<file path="src/rtl/square_wave_gen_if.sv">
// Configuration port of square_wave_gen: period/high-time offer with valid/ready.
// Latency: none, wires only.
// Backpressure: the slave holds cfg_ready low while its one-entry shadow is full.
//
// Signals:
//   cfg_period  requested period in clk cycles (0 = stop request)
//   cfg_high    requested high time in clk cycles (honoured only with duty control built in)
//   cfg_valid   offer from the master
//   cfg_ready   accept from the slave
interface square_wave_gen_if #(
    parameter int COUNTER_WIDTH = 18
);
    logic [COUNTER_WIDTH-1:0] cfg_period;
    logic [COUNTER_WIDTH-1:0] cfg_high;
    logic                     cfg_valid;
    logic                     cfg_ready;

    modport master (
        output cfg_period,
        output cfg_high,
        output cfg_valid,
        input  cfg_ready
    );

    modport slave (
        input  cfg_period,
        input  cfg_high,
        input  cfg_valid,
        output cfg_ready
    );
endinterface

</file>
<file path="src/rtl/square_wave_gen.sv">
// Programmable square-wave generator, period N clk cycles, config applied only at period boundaries.
// Latency: config accepted in cycle N from IDLE -> first sq_out high in cycle N+2.
// Backpressure: one-entry shadow; cfg.cfg_ready low while a config is pending.
//
// Ports:
//   clk, rst      clock, synchronous active-high reset
//   en            run enable; dropping it stops the generator at the end of the current period
//   cfg           square_wave_gen_if.slave config port (period, high time, valid/ready)
//   sq_out        registered square wave
//   period_start  one-cycle pulse with each rising edge of sq_out
//   running       generator is in RUN
//   cur_period    period currently being generated
//
// Build option: define SQGEN_DUTY_CTRL_EN to honour cfg_high (clamped to 1..P-1);
// otherwise cfg_high is ignored and the high time is P>>1.
module square_wave_gen #(
    parameter int COUNTER_WIDTH = 18
) (
    input  logic                     clk,
    input  logic                     rst,
    input  logic                     en,
    square_wave_gen_if.slave         cfg,
    output logic                     sq_out,
    output logic                     period_start,
    output logic                     running,
    output logic [COUNTER_WIDTH-1:0] cur_period
);

    localparam logic [COUNTER_WIDTH-1:0] ZERO = '0;
    localparam logic [COUNTER_WIDTH-1:0] ONE  = COUNTER_WIDTH'(1);
    localparam logic [COUNTER_WIDTH-1:0] TWO  = COUNTER_WIDTH'(2);

    typedef enum logic {
        IDLE = 1'b0,
        RUN  = 1'b1
    } state_t;

    state_t                   state, state_n;
    logic [COUNTER_WIDTH-1:0] cnt, cnt_n;
    logic [COUNTER_WIDTH-1:0] cur_high, cur_high_n;
    logic [COUNTER_WIDTH-1:0] cur_period_n;
    logic                     sq_out_n, period_start_n, running_n;

    logic [COUNTER_WIDTH-1:0] pend_period;
    logic [COUNTER_WIDTH-1:0] pend_high;
    logic                     pend_valid;
    logic                     consume;

    logic                     cfg_accept;
    logic [COUNTER_WIDTH-1:0] cfg_period_cl;

    assign cfg.cfg_ready = ~pend_valid;
    assign cfg_accept    = cfg.cfg_valid && ~pend_valid;
    // A one-cycle period cannot hold both a high and a low cycle.
    assign cfg_period_cl = (cfg.cfg_period == ONE) ? TWO : cfg.cfg_period;

    // ---------------- config shadow ----------------
    // Accept and consume are mutually exclusive: accept needs the shadow empty,
    // consume needs it full.
    always_ff @(posedge clk) begin
        if (rst) begin
            pend_valid  <= 1'b0;
            pend_period <= ZERO;
        end else if (consume) begin
            pend_valid  <= 1'b0;
        end else if (cfg_accept) begin
            pend_valid  <= 1'b1;
            pend_period <= cfg_period_cl;
        end
    end

`ifdef SQGEN_DUTY_CTRL_EN
    // High time clamped to 1..P-1 so the output always toggles while running.
    // For a stop request (P=0) the value is never used.
    logic [COUNTER_WIDTH-1:0] cfg_high_cl;
    always_comb begin
        cfg_high_cl = cfg.cfg_high;
        if (cfg.cfg_high == ZERO)
            cfg_high_cl = ONE;
        else if (cfg.cfg_high >= cfg_period_cl)
            cfg_high_cl = cfg_period_cl - ONE;
    end

    always_ff @(posedge clk) begin
        if (rst)
            pend_high <= ZERO;
        else if (cfg_accept)
            pend_high <= cfg_high_cl;
    end
`else
    // Fixed 50% duty: odd periods get the extra cycle in the low phase.
    logic cfg_high_unused;
    assign cfg_high_unused = ^cfg.cfg_high;
    assign pend_high       = pend_period >> 1;
`endif

    // ---------------- state registers ----------------
    always_ff @(posedge clk) begin
        if (rst) begin
            state        <= IDLE;
            cnt          <= ZERO;
            cur_period   <= ZERO;
            cur_high     <= ZERO;
            sq_out       <= 1'b0;
            period_start <= 1'b0;
            running      <= 1'b0;
        end else begin
            state        <= state_n;
            cnt          <= cnt_n;
            cur_period   <= cur_period_n;
            cur_high     <= cur_high_n;
            sq_out       <= sq_out_n;
            period_start <= period_start_n;
            running      <= running_n;
        end
    end

    // ---------------- next state / outputs ----------------
    logic boundary;
    logic do_load, do_stop, do_repeat;

    assign boundary = (cnt == cur_period - ONE);

    always_comb begin
        do_load   = 1'b0;
        do_stop   = 1'b0;
        do_repeat = 1'b0;
        consume   = 1'b0;

        if (state == IDLE) begin
            if (pend_valid) begin
                if (pend_period == ZERO)
                    consume = 1'b1;          // stop request with nothing running
                else if (en)
                    do_load = 1'b1;
            end
        end else if (boundary) begin
            // New period wins, then a stop request, then en; otherwise repeat.
            if (pend_valid && pend_period != ZERO) begin
                do_load = 1'b1;
            end else if (pend_valid) begin
                consume = 1'b1;
                do_stop = 1'b1;
            end else if (!en) begin
                do_stop = 1'b1;
            end else begin
                do_repeat = 1'b1;
            end
        end
        if (do_load)
            consume = 1'b1;
    end

    always_comb begin
        state_n        = state;
        cnt_n          = cnt;
        cur_period_n   = cur_period;
        cur_high_n     = cur_high;
        sq_out_n       = sq_out;
        period_start_n = 1'b0;
        running_n      = running;

        if (do_load) begin
            state_n        = RUN;
            cur_period_n   = pend_period;
            cur_high_n     = pend_high;
            cnt_n          = ZERO;
            sq_out_n       = 1'b1;
            period_start_n = 1'b1;
            running_n      = 1'b1;
        end else if (do_stop) begin
            state_n   = IDLE;
            cnt_n     = ZERO;
            sq_out_n  = 1'b0;
            running_n = 1'b0;
        end else if (do_repeat) begin
            // H >= 1 always holds (P >= 2), so the first cycle is high.
            cnt_n          = ZERO;
            sq_out_n       = 1'b1;
            period_start_n = 1'b1;
        end else if (state == RUN) begin
            cnt_n    = cnt + ONE;
            sq_out_n = ((cnt + ONE) < cur_high);
        end
    end

endmodule

</file>
<file path="src/flat_wrapper.sv">
// flat-port wrapper written by rule: the top's interface ports become plain ports
module square_wave_gen_flat 
#(
    parameter int COUNTER_WIDTH = 18
)
  (clk, rst, en, sq_out, period_start, running, cur_period, cfg_cfg_period, cfg_cfg_high, cfg_cfg_valid, cfg_cfg_ready);
  square_wave_gen_if #(.COUNTER_WIDTH(COUNTER_WIDTH)) cfg_i ();
  input  logic clk;
  input  logic rst;
  input  logic en;
  output logic sq_out;
  output logic period_start;
  output logic running;
  output logic [COUNTER_WIDTH-1:0] cur_period;
  input wire logic [$bits(cfg_i.cfg_period)-1:0] cfg_cfg_period;
  input wire logic [$bits(cfg_i.cfg_high)-1:0] cfg_cfg_high;
  input wire logic [$bits(cfg_i.cfg_valid)-1:0] cfg_cfg_valid;
  output wire logic [$bits(cfg_i.cfg_ready)-1:0] cfg_cfg_ready;
  assign cfg_i.cfg_period = cfg_cfg_period;
  assign cfg_i.cfg_high = cfg_cfg_high;
  assign cfg_i.cfg_valid = cfg_cfg_valid;
  assign cfg_cfg_ready = cfg_i.cfg_ready;
  square_wave_gen #(.COUNTER_WIDTH(COUNTER_WIDTH)) u_core (.clk(clk), .rst(rst), .en(en), .cfg(cfg_i), .sq_out(sq_out), .period_start(period_start), .running(running), .cur_period(cur_period));
endmodule
</file>
<file path="config.mk">
export PLATFORM = asap7
export DESIGN_NAME = square_wave_gen_flat
export DESIGN_NICKNAME = d
export VERILOG_FILES = /design/src/rtl/square_wave_gen_if.sv /design/src/rtl/square_wave_gen.sv /design/src/flat_wrapper.sv
export SDC_FILE = /design/constraint.sdc
export NUM_CORES = 1
export LEC_CHECK = 0
export BUFFER_PORTS_ARGS = -buffer_cell BUFx2_ASAP7_75t_R
export CORE_MARGIN = 1
export CORE_UTILIZATION = 55
export CORNER = WC
export CTS_CLUSTER_SIZE = 30
export DETAILED_ROUTE_END_ITERATION = 6
export PLACE_DENSITY_LB_ADDON = 0.05
export SLEW_MARGIN = 30
export SYNTH_ARGS = -nofsm -noshare
export SYNTH_HDL_FRONTEND = slang
export SYNTH_SLANG_ARGS = --single-unit
</file>
<file path="constraint.sdc">
# times in ps, capacitances in fF
create_clock -name clk -period 857 [get_ports clk]
set_clock_uncertainty 5 [all_clocks]
set_input_delay 85.7 -clock clk [delete_from_list [all_inputs] [get_ports clk]]
set_output_delay 85.7 -clock clk [all_outputs]
set_load 5 [all_outputs]
</file>
==> results of run 1 <==
[per-stage QoR]
step                hold slack (ps)  cell area (um^2)  setup slack, ps  total power, mW  instances
floorplan                      88.3              57.7              231            0.134        460
global placement               94.5              58.4              175            0.140        519
detailed placement             96.3              58.4              175            0.140        519
CTS                            22.5              60.2              166            0.191        535
global route                   12.4              60.2              142            0.196        535
finish                         27.0              60.2              165            0.190        535
[registers in the layout, summed over array words and instances, names as in the netlist]
signal               flops
u_core.cnt              18
u_core.sq_out            1
u_core.pend_valid        1
u_core.cur_high          1
u_core.running           1
u_core.pend_period      18
u_core.cur_period       17
u_core.period_start      1
[layer usage]
layer,vias to the layer above,global-route usage,wire [um]
M7,-,0,0
M6,0,0,0
M5,0,0.0185,24
M4,27,0.0382,69
M3,153,0.165,492
M2,2151,0.201,431
M1,1581,-,-
[cell usage in the layout, fill, tap and decap left out, drive strengths merged, types with 3 or more instances in the layout]
cell type | netlist | layout
AOI211 | 3 | 3
OAI21 | 13 | 13
BUF | 61 | 60
AO21 | 36 | 36
NAND2 | 37 | 37
NOR3 | 4 | 4
AOI21 | 29 | 29
AND4 | 9 | 9
OR5 | 6 | 6
NOR2 | 6 | 6
OR2 | 7 | 7
OA21 | 10 | 10
INV | 33 | 35
AND2 | 7 | 7
NAND3 | 3 | 3
AO32 | 3 | 3
XOR2 | 16 | 16
AND3 | 27 | 27
AND5 | 6 | 6
AO221 | 3 | 3
OR3 | 21 | 21
OR4 | 6 | 6
DFFHQN | 58 | 58
OA211 | 27 | 27
XNOR2 | 21 | 21
[power by group]
part / internal (mW) / leakage (nW) / switching (mW)
Sequential: 0.0699 / 154 / 0.00773
Combinational: 0.0304 / 571 / 0.0285
Clock: 0.0283 / 31.8 / 0.0242
Total: 0.129 / 758 / 0.0603
[kinds of logic (layout without fill, tap and decap cells)]
kind of cell / count (synthesis) / in the layout
AO/OA/AOI/OAI: 131 / 131
XOR/XNOR: 37 / 37
adder cells (fa/ha/maj): 1 / 1
buffers and inverters: 94 / 95
flip-flops: 58 / 58
AND/OR/NAND/NOR: 139 / 139
[worst paths after layout]
| check | startpoint | to | slack (ps) |
|---|---|---|---|
| setup reg to reg | u_core.cur_period[3] | u_core.cnt[4] | 165 |
| hold / removal | cfg_cfg_period[5] | u_core.pend_period[5] | 27 |
| setup / recovery | u_core.cur_period[3] | u_core.cnt[4] | 165 |
| hold reg to reg | u_core.cur_period[16] | u_core.cur_period[16] | 95 |
[area by class of cell]
cell class | count | share of cell area
multi-input cells | 308 | 0.573
flip-flops and latches | 58 | 0.281
repair buffers | 46 | 0.0557
well taps | 74 | 0.0358
clock buffers | 14 | 0.0281
inverters | 33 | 0.0242
clock inverters | 2 | 0.00242
==> out/qor.txt, run 1 <==
Rel. slew slack - 0.333
cts repair resizes - 0
Final nets - 496
All-Layer GR Usage - 0.0864
CP Buf/Inv Count - 0
CTS tree - built
hold depth - 2
post-route minimum period - 692 ps
Slowest cell on crit path - DFFHQNx1
CTS Root Cell - BUFx2
gr ovfl total - 0
crit path cell chain - AND5x2, AND3x2, AO21x1, AND5x1, AND5x1, NAND2x1, OA211x2, OA211x2
synthesis-to-finish area growth - 4.40%
cell depth of the worst setup path - 8
Worst Setup Path Type - reg -> reg
row count - 37
sequential fraction of the synthesis area - 0.293
cts hold-fix bufs - 0
Post-synth top cells - 58 x DFFHQNx1, 46 x BUFx2, 37 x NAND2x1, 35 x AO21x1, 32 x INVx1
drt first pass iters - 4
Power per Cell Area - 3150 mW/mm^2
synthesized-area fraction occupied by adder cells - 0.00228
Initial Util - 0.566
multi-input logic area - 34.5 um^2
Register Area - 16.9 um^2
vias in the first global route - 3,602
Mapped Area - 57.7 um^2
maximum buffer depth of the clock tree - 2
main combinational cell family by area after synthesis - compound AO/OA/AOI/OAI gates
ratio of cells with drive above 1 in the final layout - 0.343
Syn Nets - 500
Worst R2R Path Depth - 8
WL/cell - 1.90 um
Yosys top cell area share - 0.293
xor/xnor share of the synthesized area - 0.104
Primary FF master, synth - DFFHQNx1
Final Wtd Congestion - 0.554
Remaining DRCs - 0
Synth area leaders - DFFHQNx1 29%, AOI21x1 5.9%, BUFx2 5.8%, NAND2x1 5.6%, OA211x2 5.5%
max incr delay on CP - 133 ps
die area - 150 um^2
async set or reset register ratio after synthesis - 0
Max-Cap Viols - 0
Final setup viols - 0
Clock Sinks - 58
most frequent cell after synthesis - DFFHQNx1
Routed Antenna Nets - 0
Die W - 12.2 um
Slew Limit Fails - 0
Mean Syn Cell Area - 0.125 um^2
largest net degree at the start of global routing - 35
latest clock arrival within the worst-skew pair - 97 ps
area leader, netlist - DFFHQNx1
status - complete, no violations
f_max - 1440 MHz
family with the most delay on the worst path - simple AND/OR/NAND/NOR gates
number of fill cells in the layout - 581
Final HPWL DP - 767 um
DR vias/cell - 7.31
IO buf count - 43
htree depth - 3
Worst Path Max Fanout - 18
Seq cells post-synth - 58
post-CTS setup repair buffer count - 0
via count - 3,912
Tcrit/Tclk final - 0.808
pin slew with the least headroom to its limit - 214 ps
CORE AREA - 102 um^2
Post-Syn Instances - 460
Fin. Hold Viols - 0
Ant. Diodes - 0
DRT Wirelength - 1020 um
CP arrival - 778 ps
first-pass GRT wire length - 1690 um
CP required - 943 ps
Reg clk slew, reported paths - 51 ps
Inserted Clock Buffers - 9
Synth cell types - 42
Setup Total Neg Slack - 0 ps
compound-cell area share of the yosys netlist - 0.256
P_leak - 758 nW
die height - 12.2 um
Boundary Pins - 62
Hold WC Path Type - in -> reg
Worst Setup Start Kind - register
Final Core Density - 0.590
detailed router's first-iteration violation count - 84
RSZ-0062 raised after global routing - no
Simple-Gate Fraction of Synth Area - 0.236
VDD IR max - 0.00158 V
Syn. warnings - 1
crit end category - register
Power figures use the tool's default switching activity.
==> run 2: changes to the inputs <==
CORE_UTILIZATION = 53   (was 55)
clock period = 557 ps   (was 857 ps; I/O delays follow)
==> out/qor.txt, run 2 (synthesized netlist as in run 1, its figures left out) <==
DP Worst Slack - -21.9 ps (was 175 ps)
CP Buf/Inv Count - 2 (was 0)
Final setup viols - 31 (was 0)
CP required - 626 ps (was 943 ps)
Remaining DRCs - 0 (unchanged)
Top Registers - u_core.cnt x18, u_core.pend_period x18, u_core.cur_period x17 (unchanged)
maximum buffer depth of the clock tree - 2 (unchanged)
total power - 0.332 mW (was 0.190 mW)
DRT Wirelength - 1170 um (was 1020 um)
failing checks - negative setup slack
Fin. Hold Viols - 0 (unchanged)
fin worst setup slack - -15.0 ps (was 165 ps)
post-route minimum period - 572 ps (was 692 ps)
ratio of cells with drive above 1 in the final layout - 0.454 (was 0.343)
vias in the first global route - 4,116 (was 3,602)
drt first pass iters - 3 (was 4)
Final nets - 586 (was 496)
hold_ws - 11.8 ps (was 27.0 ps)
most common cell after layout, fill and taps aside - BUFx2 (was DFFHQNx1)
Final Wtd Congestion - 0.535 (was 0.554)
Final HPWL DP - 880 um (was 767 um)
via count - 4,414 (was 3,912)
Ant. Diodes - 0 (unchanged)
die area - 155 um^2 (was 150 um^2)
Inserted Clock Buffers - 9 (unchanged)
htree depth - 3 (unchanged)
Boundary Pins - 62 (unchanged)
IO buf count - 43 (unchanged)
Placed Area - 64.2 um^2 (was 58.4 um^2)
Initial Util - 0.542 (was 0.566)
latest clock arrival within the worst-skew pair - 97 ps (about the same)
Routed Antenna Nets - 0 (unchanged)
DR vias/cell - 7.04 (was 7.31)
VDD IR max - 0.00233 V (was 0.00158 V)
post-route cell area - 68.5 um^2 (was 60.2 um^2)
Slew Limit Fails - 0 (unchanged)
max incr delay on CP - 100 ps (was 133 ps)
f_max - 1750 MHz (was 1440 MHz)
Hold WC Path Type - in -> reg (unchanged)
status - complete, but fails checks (was complete, no violations)
All-Layer GR Usage - 0.0957 (was 0.0864)
Setup Total Neg Slack - -251 ps (was 0 ps)
Power per Cell Area - 4840 mW/mm^2 (was 3150 mW/mm^2)
Reg clk slew, reported paths - 51 ps (about the same)
Clock Sinks - 58 (unchanged)
WL M3 - 587 um (was 492 um)
WL M2 - 469 um (was 431 um)
most frequent cells in the layout - 122 x BUFx2, 58 x DFFHQNx1, 37 x NAND2x1 (was 58 x DFFHQNx1, 56 x BUFx2, 37 x NAND2x1)
Worst Setup Path Type - reg -> reg (unchanged)
DR WL M4 - 81 um (was 69 um)
largest net degree at the start of global routing - 27 (was 35)
non-filler cells, final - 627 (was 535)
row count - 38 (was 37)
CTS Root Cell - BUFx2 (unchanged)
CORE AREA - 106 um^2 (was 102 um^2)
crit end category - register (unchanged)
RSZ-0062 raised after global routing - yes (was no)
crit path cell chain - AND5x2, AND5x1, XNOR2x2, OA21x2, AND5x2, BUFx3, AO21x1, BUFx6f, AO21x1, AOI21x1 (was AND5x2, AND3x2, AO21x1, AND5x1, AND5x1, NAND2x1, OA211x2, OA211x2)
pin slew with the least headroom to its limit - 168 ps (was 214 ps)
Max-Cap Viols - 0 (unchanged)
Worst Setup Start Kind - register (unchanged)
detailed router's first-iteration violation count - 83 (was 84)
synthesis-to-finish area growth - 18.8% (was 4.40%)
CP arrival - 641 ps (was 778 ps)
Tcrit/Tclk final - 1.03 (was 0.808)
P_leak - 922 nW (was 758 nW)
Die W - 12.4 um (was 12.2 um)
Worst Path Max Fanout - 18 (unchanged)
Final Core Density - 0.644 (was 0.590)
Placed Instances - 588 (was 519)
WL/cell - 1.87 um (was 1.90 um)
family with the most delay on the worst path - simple AND/OR/NAND/NOR gates (unchanged)
Slowest cell on crit path - DFFHQNx1 (unchanged)
CTS tree - built (unchanged)
die height - 12.4 um (was 12.2 um)
Rel. slew slack - 0.474 (was 0.333)
first-pass GRT wire length - 1910 um (was 1690 um)
gr ovfl total - 0 (unchanged)
-- run 2: per-layer routing --
layer	track usage	share of wire
M2	0.225	0.40
M3	0.194	0.50
M4	0.0229	0.069
M5	0.0226	0.028
M6	0	0
M7	0	0
-- run 2: timing repair --
action	CTS	global route
gates cloned	2	1
hold buffers	16	1
pin swaps	9	2
endpoints found under the setup margin	37	38
resized for setup	2	1
setup buffers	3	0
endpoints found under the hold margin	16	1
-- run 2: power breakdown --
part           internal, mW  switching (mW)
Clock                0.0648          0.0402
Sequential            0.108         0.00641
Combinational        0.0579          0.0542
Total                 0.230           0.101
-- run 2: cell type report --
class | instances | area, um^2
fill | 602 | 37.9
multi-input combinational | 311 | 35.1
timing repair buffer | 133 | 10.3
clock inverter | 2 | 0.175
clock buffer | 14 | 2.29
tap | 76 | 2.22
sequential | 58 | 16.9
inverter | 33 | 1.46
-- run 2: final timing paths --
kind                            cells past startpoint                     to  slack, ps                  start
worst min-delay path                                3  u_core.pend_period[0]         12      cfg_cfg_period[0]
worst max-delay path                               10  u_core.cur_period[14]        -15   u_core.cur_period[3]
worst min register to register                      1  u_core.cur_period[16]         93  u_core.cur_period[16]
worst max register to register                     10  u_core.cur_period[14]        -15   u_core.cur_period[3]
-- run 2: worst min-delay path, cell delays in order --
cell	delay, ps
BUFx2	25
AND4x1	24
OA21x2	34
